--- src/rtl/line_window_ctrl.sv ---
// line_window_ctrl: raster sequencer gating row-buffer shifts and flagging kernel windows, line/frame ends
//   in : clk, rst_n (async active-low), frame_start, pixel_valid
//   out: shift_en (comb accept), col/row (position of next pixel), window_valid, line_done,
//        frame_done (registered pulses), busy (not IDLE), proto_err (sticky, pixel while IDLE)
module line_window_ctrl #(
  parameter int ROW_SIZE = 1280,
  parameter int NUM_ROWS = 960,
  parameter int KERNEL = 3,
  localparam int COL_W = $clog2(ROW_SIZE),
  localparam int ROW_W = $clog2(NUM_ROWS)
) (
  input  logic clk,
  input  logic rst_n,
  input  logic frame_start,
  input  logic pixel_valid,
  output logic shift_en,
  output logic [COL_W-1:0] col,
  output logic [ROW_W-1:0] row,
  output logic window_valid,
  output logic line_done,
  output logic frame_done,
  output logic busy,
  output logic proto_err
);
  typedef enum logic [1:0] {IDLE, FILL, STREAM} state_t;
  localparam logic [COL_W-1:0] COL_LAST = COL_W'(ROW_SIZE - 1);
  localparam logic [ROW_W-1:0] ROW_LAST = ROW_W'(NUM_ROWS - 1);
  localparam logic [COL_W-1:0] COL_K = COL_W'(KERNEL - 1);
  localparam logic [ROW_W-1:0] ROW_K = ROW_W'(KERNEL - 1);
  localparam logic [ROW_W-1:0] ROW_FILL = ROW_W'(KERNEL - 2);
  state_t state, state_nxt;
  logic [COL_W-1:0] col_nxt;
  logic [ROW_W-1:0] row_nxt;
  logic wv_nxt, ld_nxt, fd_nxt, pe_nxt, acc, run, last_col, last_row;
  always_ff @(posedge clk or negedge rst_n) begin
    if (!rst_n) begin
      state <= IDLE;
      col <= '0;
      row <= '0;
      window_valid <= 1'b0;
      line_done <= 1'b0;
      frame_done <= 1'b0;
      proto_err <= 1'b0;
    end else begin
      state <= state_nxt;
      col <= col_nxt;
      row <= row_nxt;
      window_valid <= wv_nxt;
      line_done <= ld_nxt;
      frame_done <= fd_nxt;
      proto_err <= pe_nxt;
    end
  end
  // run: an accepted pixel that continues the current frame; a frame_start pixel is always (0,0)
  always_comb begin
    acc = pixel_valid & (state != IDLE | frame_start);
    run = acc & ~frame_start;
    last_col = col == COL_LAST;
    last_row = row == ROW_LAST;
    state_nxt = frame_start ? FILL :
                run & last_col & state == FILL & row == ROW_FILL ? STREAM :
                run & last_col & state == STREAM & last_row ? IDLE : state;
    col_nxt = frame_start ? COL_W'(pixel_valid) : run ? (last_col ? '0 : col + COL_W'(1)) : col;
    row_nxt = frame_start ? '0 : run & last_col ? (last_row ? '0 : row + ROW_W'(1)) : row;
    wv_nxt = run & row >= ROW_K & col >= COL_K;
    ld_nxt = run & last_col;
    fd_nxt = run & last_col & last_row & state == STREAM;
    pe_nxt = ~frame_start & (proto_err | pixel_valid & state == IDLE);
  end
  always_comb begin
    shift_en = pixel_valid & (state != IDLE | frame_start);
    busy = state != IDLE;
  end
endmodule

--- config.mk ---
export PLATFORM = ihp-sg13g2
export DESIGN_NAME = line_window_ctrl
export DESIGN_NICKNAME = d
export VERILOG_FILES = /design/src/rtl/line_window_ctrl.sv
export SDC_FILE = /design/constraint.sdc
export NUM_CORES = 1
export LEC_CHECK = 0
export ABC_CLOCK_PERIOD_IN_PS = 1200
export BUFFER_PORTS_ARGS = -buffer_cell sg13g2_buf_2
export CELL_PAD_IN_SITES_DETAIL_PLACEMENT = 1
export CELL_PAD_IN_SITES_GLOBAL_PLACEMENT = 1
export CORE_MARGIN = 20
export CORE_UTILIZATION = 39
export DETAILED_ROUTE_END_ITERATION = 6
export GPL_ROUTABILITY_DRIVEN = 0
export GPL_TIMING_DRIVEN = 0
export PLACE_DENSITY_LB_ADDON = 0.25
export SLEW_MARGIN = 20
export SYNTH_ARGS = -nofsm -noshare
export SYNTH_HDL_FRONTEND = slang
export SYNTH_SLANG_ARGS = --single-unit
--- constraint.sdc ---
create_clock -name clk -period 1.2 [get_ports clk]
set_input_delay 0.06 -clock clk [delete_from_list [all_inputs] [get_ports clk]]
set_output_delay 0.06 -clock clk [all_outputs]
set_load 0.01 [all_outputs]
==> results of run 1 <==
-- worst paths after layout --
kind	slack, ps	endpoint	startpoint	depth (start not counted)
setup reg to reg	50	state[0]	row[7]	5
hold / removal	100	proto_err	pixel_valid	3
setup / recovery	50	state[0]	row[7]	5
hold reg to reg	300	proto_err	proto_err	2
max in group asynchronous	760	proto_err	rst_n	3
min in group asynchronous	330	col[8]	rst_n	3
-- repair_timing --
item,in CTS,in global routing
gates resized for setup,7,11
gates cloned,0,0
setup buffers,7,11
setup endpoints to repair,21,21
pin swaps,6,7
hold buffers,0,0
-- layer usage --
metal | GRT usage | vias up | part of all wire | wire length (µm)
Metal5 | 0 | - | 0 | 0
Metal3 | 0.08481 | 20 | 0.41 | 2482
Metal2 | 0.1660 | 641 | 0.57 | 3474
Metal1 | - | 683 | - | -
Metal4 | 0 | 0 | 0.019 | 113
-- state kept, by name (all words and copies together), names as in the netlist --
name	flops
col	11
line_done	1
frame_done	1
state	2
row	10
proto_err	1
window_valid	1
-- worst register-to-register path: cells and delay by family (launching register included) --
family / cells / stage delay [ps]
compound gates: 1 / 130
simple gates: 4 / 670
flops: 1 / 240
-- placed cells by master (no fill, tap or decap) --
cell type  instances
and4_1             1
nor4_1             7
a21oi_1           10
and2_1             2
nand4_1            7
buf_8              1
a21o_1             3
and4_2             2
a221oi_1           1
and3_1             3
nor3_1             1
nand2_2            1
or4_1              2
buf_1             25
xnor2_1            7
buf_4              9
o21ai_1            8
mux2_1             1
nand3_1            9
xor2_1             5
and2_2             1
nor2b_1            2
nor4_2             3
nor2_2             1
nand2_1            9
dfrbpq_1          17
nand2b_1           2
buf_2             30
dfrbpq_2          10
inv_2              1
inv_1             10
nor2_1            21
nor3_2             1
-- final cells by class --
class / count / share of cell area
Clock inverter: 1 / 0.001721
Clock buffer: 5 / 0.02295
Multi-Input combinational cell: 110 / 0.3643
Timing Repair Buffer: 57 / 0.1624
Inverter: 10 / 0.01779
Buffer: 3 / 0.006885
Sequential cell: 27 / 0.4240
-- power breakdown --
group | internal, mW | total (mW) | switching (mW)
logic | 0.0252 | 0.0729 | 0.0476
registers | 1.22 | 1.23 | 0.00526
clock network | 0.157 | 0.356 | 0.199
total | 1.40 | 1.65 | 0.252
-- cells by family (layout without fill, tap and decap cells) --
family,after synthesis,count (layout)
simple gates,75,75
flops,27,27
compound gates,22,22
buf+inv,14,76
xor+xnor,12,12
mux,1,1
==> results_dict.tcl, run 1 <==
set metrics [dict create \
    ys_ff_latch 27 \
    synth_xor_area_frac 0.06838 \
    critPathMaxStageDelay_ps 240 \
    status "finished, final reports clean" \
    cts_buffers 5 \
    worst_setup_path_end_kind "register" \
    grt_max_degree 9 \
    overflow 0 \
    holdWs_ps 97.06 \
    drv_slew 0 \
    vias 1344 \
    cts_sinks 27 \
    netlist-cell-type-count 29 \
    synth_cells 151 \
    placed_cells_incl_taps 190 \
    n_antenna_cell 0 \
    antenna_found_initial 0 \
    wl_mm 6.070 \
    ys.flop_type "dfrbpq_1" \
    drc_errors 0 \
    dpl_cell_area_um2 2883 \
    holdCritPathClass "in2reg" \
    multi_input_area_um2 1152 \
    clockBufferDepth 2 \
    clock_latency_ps 200 \
    dr.pass1.iters 4 \
    crit_path_start_kind "register" \
    syn_nets 155 \
    nNetsFinal 218 \
    cts-root-buf "buf_4" \
    stdcell_count 213 \
    tns_ps 0 \
    fillers 420 \
    ir_drop_uv 7057 \
    final_util 0.5188 \
    grt.total_usage 0.06013 \
    powerDensity_nw_per_um2 523.1 \
    grt_pass1_wl_mm 9.482 \
    place.detailed.hpwl_mm 4.501 \
    start_util 0.4179 \
    die_area_um2 14600 \
    portBuffers 29 \
    die_h_um 120.8 \
    cp_max_fo 7 \
    tap_cells 0 \
    fin_worst_skew_ps 2.219 \
    synth.top_cell.area_share 0.5192 \
    finalCritPeriodShare 0.9599 \
    area_delta_synth_final_pct 24.15 \
    critPathKind "reg2reg" \
    synthSimpleGateAreaFrac 0.2863 \
    synth_area_per_cell_um2 16.87 \
    cts_tree "done" \
    cts_max_level 2 \
    synth_comb_area_leader "simple AND/OR/NAND/NOR gates" \
    drive_above_1_share 0.2817 \
    total_power_mw 1.654 \
    relSlewSlack 0.9046 \
    fin_area_um2 3163 \
    crit_family "simple AND/OR/NAND/NOR gates" \
    antenna_left 0 \
    drv_fanout 0 \
    drt_iter0_markers 148 \
    cap_violations 0 \
    tightest_slew_ps 239.3 \
    synth_compound_area_frac 0.08476 \
    setup_viol 0 \
    yosysWarnings 1 \
    seqCellArea_um2 1341 \
    synth-seq-area-share 0.5192 \
    path_buf_inv 0 \
    synthTopCellsByCount "dfrbpq_1 (27), nor2_1 (21), a21oi_1 (10)" \
    synth_mux_area_frac 0.007123 \
    crit_required_ps 1290 \
    detail_route.vias_per_cell 6.310 \
    placement_rows 20 \
    hold_violations 0 \
    synth_top_cell_by_area "dfrbpq_1" \
    synthesis.area_um2 2547 \
    clkTransAtPathRegs_ps 50 \
    die_w_um 120.8 \
    critPathArrivalTime_ps 1240 \
    period_minus_slack_ps 1152 \
    leakage_nw 177.5 \
    crit_chain "nor4_1, nand3_1, nor4_2, nand2_1, a21o_1" \
    synthTopCellsByArea "dfrbpq_1 (52%), nor2_1 (6.0%), xnor2_1 (4.0%)" \
    coreArea_um2 6096 \
    routedWlPerCell_um 28.50 \
    grt_pass1_vias 1355 \
    cp_slowest_cell "dfrbpq_1" \
    dp_slack_ps -193.8 \
    fmax_mhz 868.1 \
    yosysMostFrequentCell "dfrbpq_1" \
    ioPinCount 31 \
    fin_ws_ps 48.10 \
]
(Power assumes the default switching activity.)
==> run 2: changes to the inputs <==
--- a/config.mk
+++ b/config.mk
@@ -7,7 +7,7 @@
 export LEC_CHECK = 0
 export ABC_CLOCK_PERIOD_IN_PS = 1200
 export BUFFER_PORTS_ARGS = -buffer_cell sg13g2_buf_2
-export CELL_PAD_IN_SITES_DETAIL_PLACEMENT = 1
+export CELL_PAD_IN_SITES_DETAIL_PLACEMENT = 0
 export CELL_PAD_IN_SITES_GLOBAL_PLACEMENT = 1
 export CORE_MARGIN = 20
 export CORE_UTILIZATION = 39
==> run 2 against run 1 <==
The run now ends with setup timing unresolved. Final cell count increased by 2.8%. Non-clock buffer count increased by 6. Setup slack got worse by 52 ps. Combinational power decreased by 2%. Clock-buffer cell count unchanged. Clock power decreased by 2%.
==> results_dict.tcl, run 2 (same netlist as run 1, synthesis figures left out) <==
set metrics [dict create \
    status "complete, but fails checks" \
    violations "setup timing" \
    wl_metal2_mm 3.100 \
    cts_buffers 5 \
    fin_area_um2 3213 \
    crit_end "row[4]" \
    fin_worst_skew_ps 4.106 \
    cp-startpoint "col[6]" \
    layout_commonest_cell "buf_2" \
    dr_wl_metal3_mm 2.387 \
    layout_common_cells "buf_2 (32), buf_1 (29), nor2_1 (21)" \
    cts-root-buf "buf_4" \
    portBuffers 29 \
    crit_chain "and2_2, nand4_1, buf_4, buf_2, nor4_2, a21o_1, a21oi_1" \
    holdWs_ps 83.95 \
    place.detailed.hpwl_mm 4.017 \
    metal4WireLength_um 103 \
    cp_max_fo 5 \
    hold_violations 0 \
    reg2reg_depth 7 \
    cts_hold_buf 0 \
    vias 1335 \
    ioPinCount 31 \
    dpl_cell_area_um2 2883 \
    cts_max_level 2 \
    clkTransAtPathRegs_ps 50 \
    largest-register "col" \
    grt_max_degree 9 \
    drive_above_1_share 0.2694 \
    top_regs "col x11, row x10, state x2" \
    setup_viol 1 \
    cts_tree "done" \
    dp_slack_ps -237.6 \
    antenna_left 0 \
    routedWlPerCell_um 25.53 \
    ir_drop_uv 4881 \
    relSlewSlack 0.9038 \
    fmax_mhz 830.9 \
    critPathMaxStageDelay_ps 210 \
    worst_setup_path_end_kind "register" \
    crit_path_start_kind "register" \
    detail_route.vias_per_cell 6.096 \
    clock_latency_ps 200 \
    grt_pass1_wl_mm 8.438 \
    grt.total_usage 0.05319 \
    antenna_found_initial 0 \
    drv_fanout 0 \
    leakage_nw 189.6 \
    drv_slew 0 \
    r2r_slack_ps -4 \
    die_w_um 120.8 \
    die_h_um 120.8 \
    critPathKind "reg2reg" \
    clockBufferDepth 2 \
    placement_rows 20 \
    fin_ws_ps -3.511 \
    drt_iter0_markers 75 \
    r2r_end "row[4]" \
    tap_cells 0 \
    grt_pass1_vias 1261 \
    period_minus_slack_ps 1204 \
    rsz0062_at_grt "true" \
    overflow 0 \
    start_util 0.4179 \
    final_util 0.5271 \
    n_antenna_cell 0 \
    cap_violations 0 \
    area_delta_synth_final_pct 26.14 \
    wl_mm 5.591 \
    dr.pass1.iters 4 \
    coreArea_um2 6096 \
    cp_slowest_cell "dfrbpq_2" \
    finalCritPeriodShare 1.003 \
    tightest_slew_ps 241.1 \
    powerDensity_nw_per_um2 513.3 \
    drc_errors 0 \
    largest_reg_flops 11 \
    r2r-start "col[6]" \
    holdCritPathClass "in2reg" \
    die_area_um2 14600 \
    cts_sinks 27 \
    critPathArrivalTime_ps 1280 \
    crit_required_ps 1270 \
    nNetsFinal 224 \
]
## run 2: changes by cell type in the layout (fill, tap and decap cells not counted), sizes merged
| cell | change |
|---|---|
| buf | +6 |
## run 2: per-stage QoR
stage | instances | setup TNS (ps) | power [mW]
2_1_floorplan | 151 | 0 | 1.269
3_3_place_gp | 180 | -1175 | 1.301
3_5_place_dp | 190 | -1864 | 1.308
4_1_cts | 205 | 0 | 1.653
5_1_grt | 219 | -373.1 | 1.701
6_report | 219 | -3.511 | 1.649
## run 2: layout make-up
type,instances,area (µm²)
Timing Repair Buffer,62,546.1
Fill cell,376,2883
Multi-Input combinational cell,110,1149
Inverter,10,56.25
Buffer,4,45.36
Clock inverter,1,5.443
Sequential cell,27,1339
Clock buffer,5,72.58
## run 2: report_power, final
group	switching, mW	total, mW	internal [mW]
combinational	0.0448	0.0718	0.0270
sequential	0.00738	1.23	1.22
clock	0.193	0.350	0.157
## run 2: how the worst min path moves through the flow
| stage | startpoint | end | slack (ps) | cells past startpoint |
|---|---|---|---|---|
| after floorplan | rst_n | col[0] | 160 | 0 |
| after global placement | proto_err | proto_err | 270 | 2 |
| after detailed placement | proto_err | proto_err | 280 | 2 |
| after CTS | pixel_valid | proto_err | 80 | 3 |
| after global routing | pixel_valid | proto_err | 80 | 3 |
| final | pixel_valid | proto_err | 80 | 3 |
## run 2: repair_timing
| action | in CTS | in global routing |
|---|---|---|
| pin swaps | 5 | 14 |
| endpoints found under the setup margin | 20 | 13 |
| resized for setup | 5 | 11 |
| setup buffers | 9 | 14 |
## run 2: routing by layer
| layer | vias up | global-route usage | part of all wire |
|---|---|---|---|
| Metal3 | 21 | 0.08156 | 0.43 |
| Metal1 | 696 | - | - |
| Metal5 | - | 0 | 0 |
| Metal4 | 0 | 0 | 0.018 |
| Metal2 | 618 | 0.1382 | 0.55 |
## run 2: critical path: cells and delay by family, from the launching register on
kind	cells	cell delay, ps
buffers and inverters	2	200
DFF	1	210
and+or+nand+nor	3	440
AOI/OAI and AO/OA	2	220
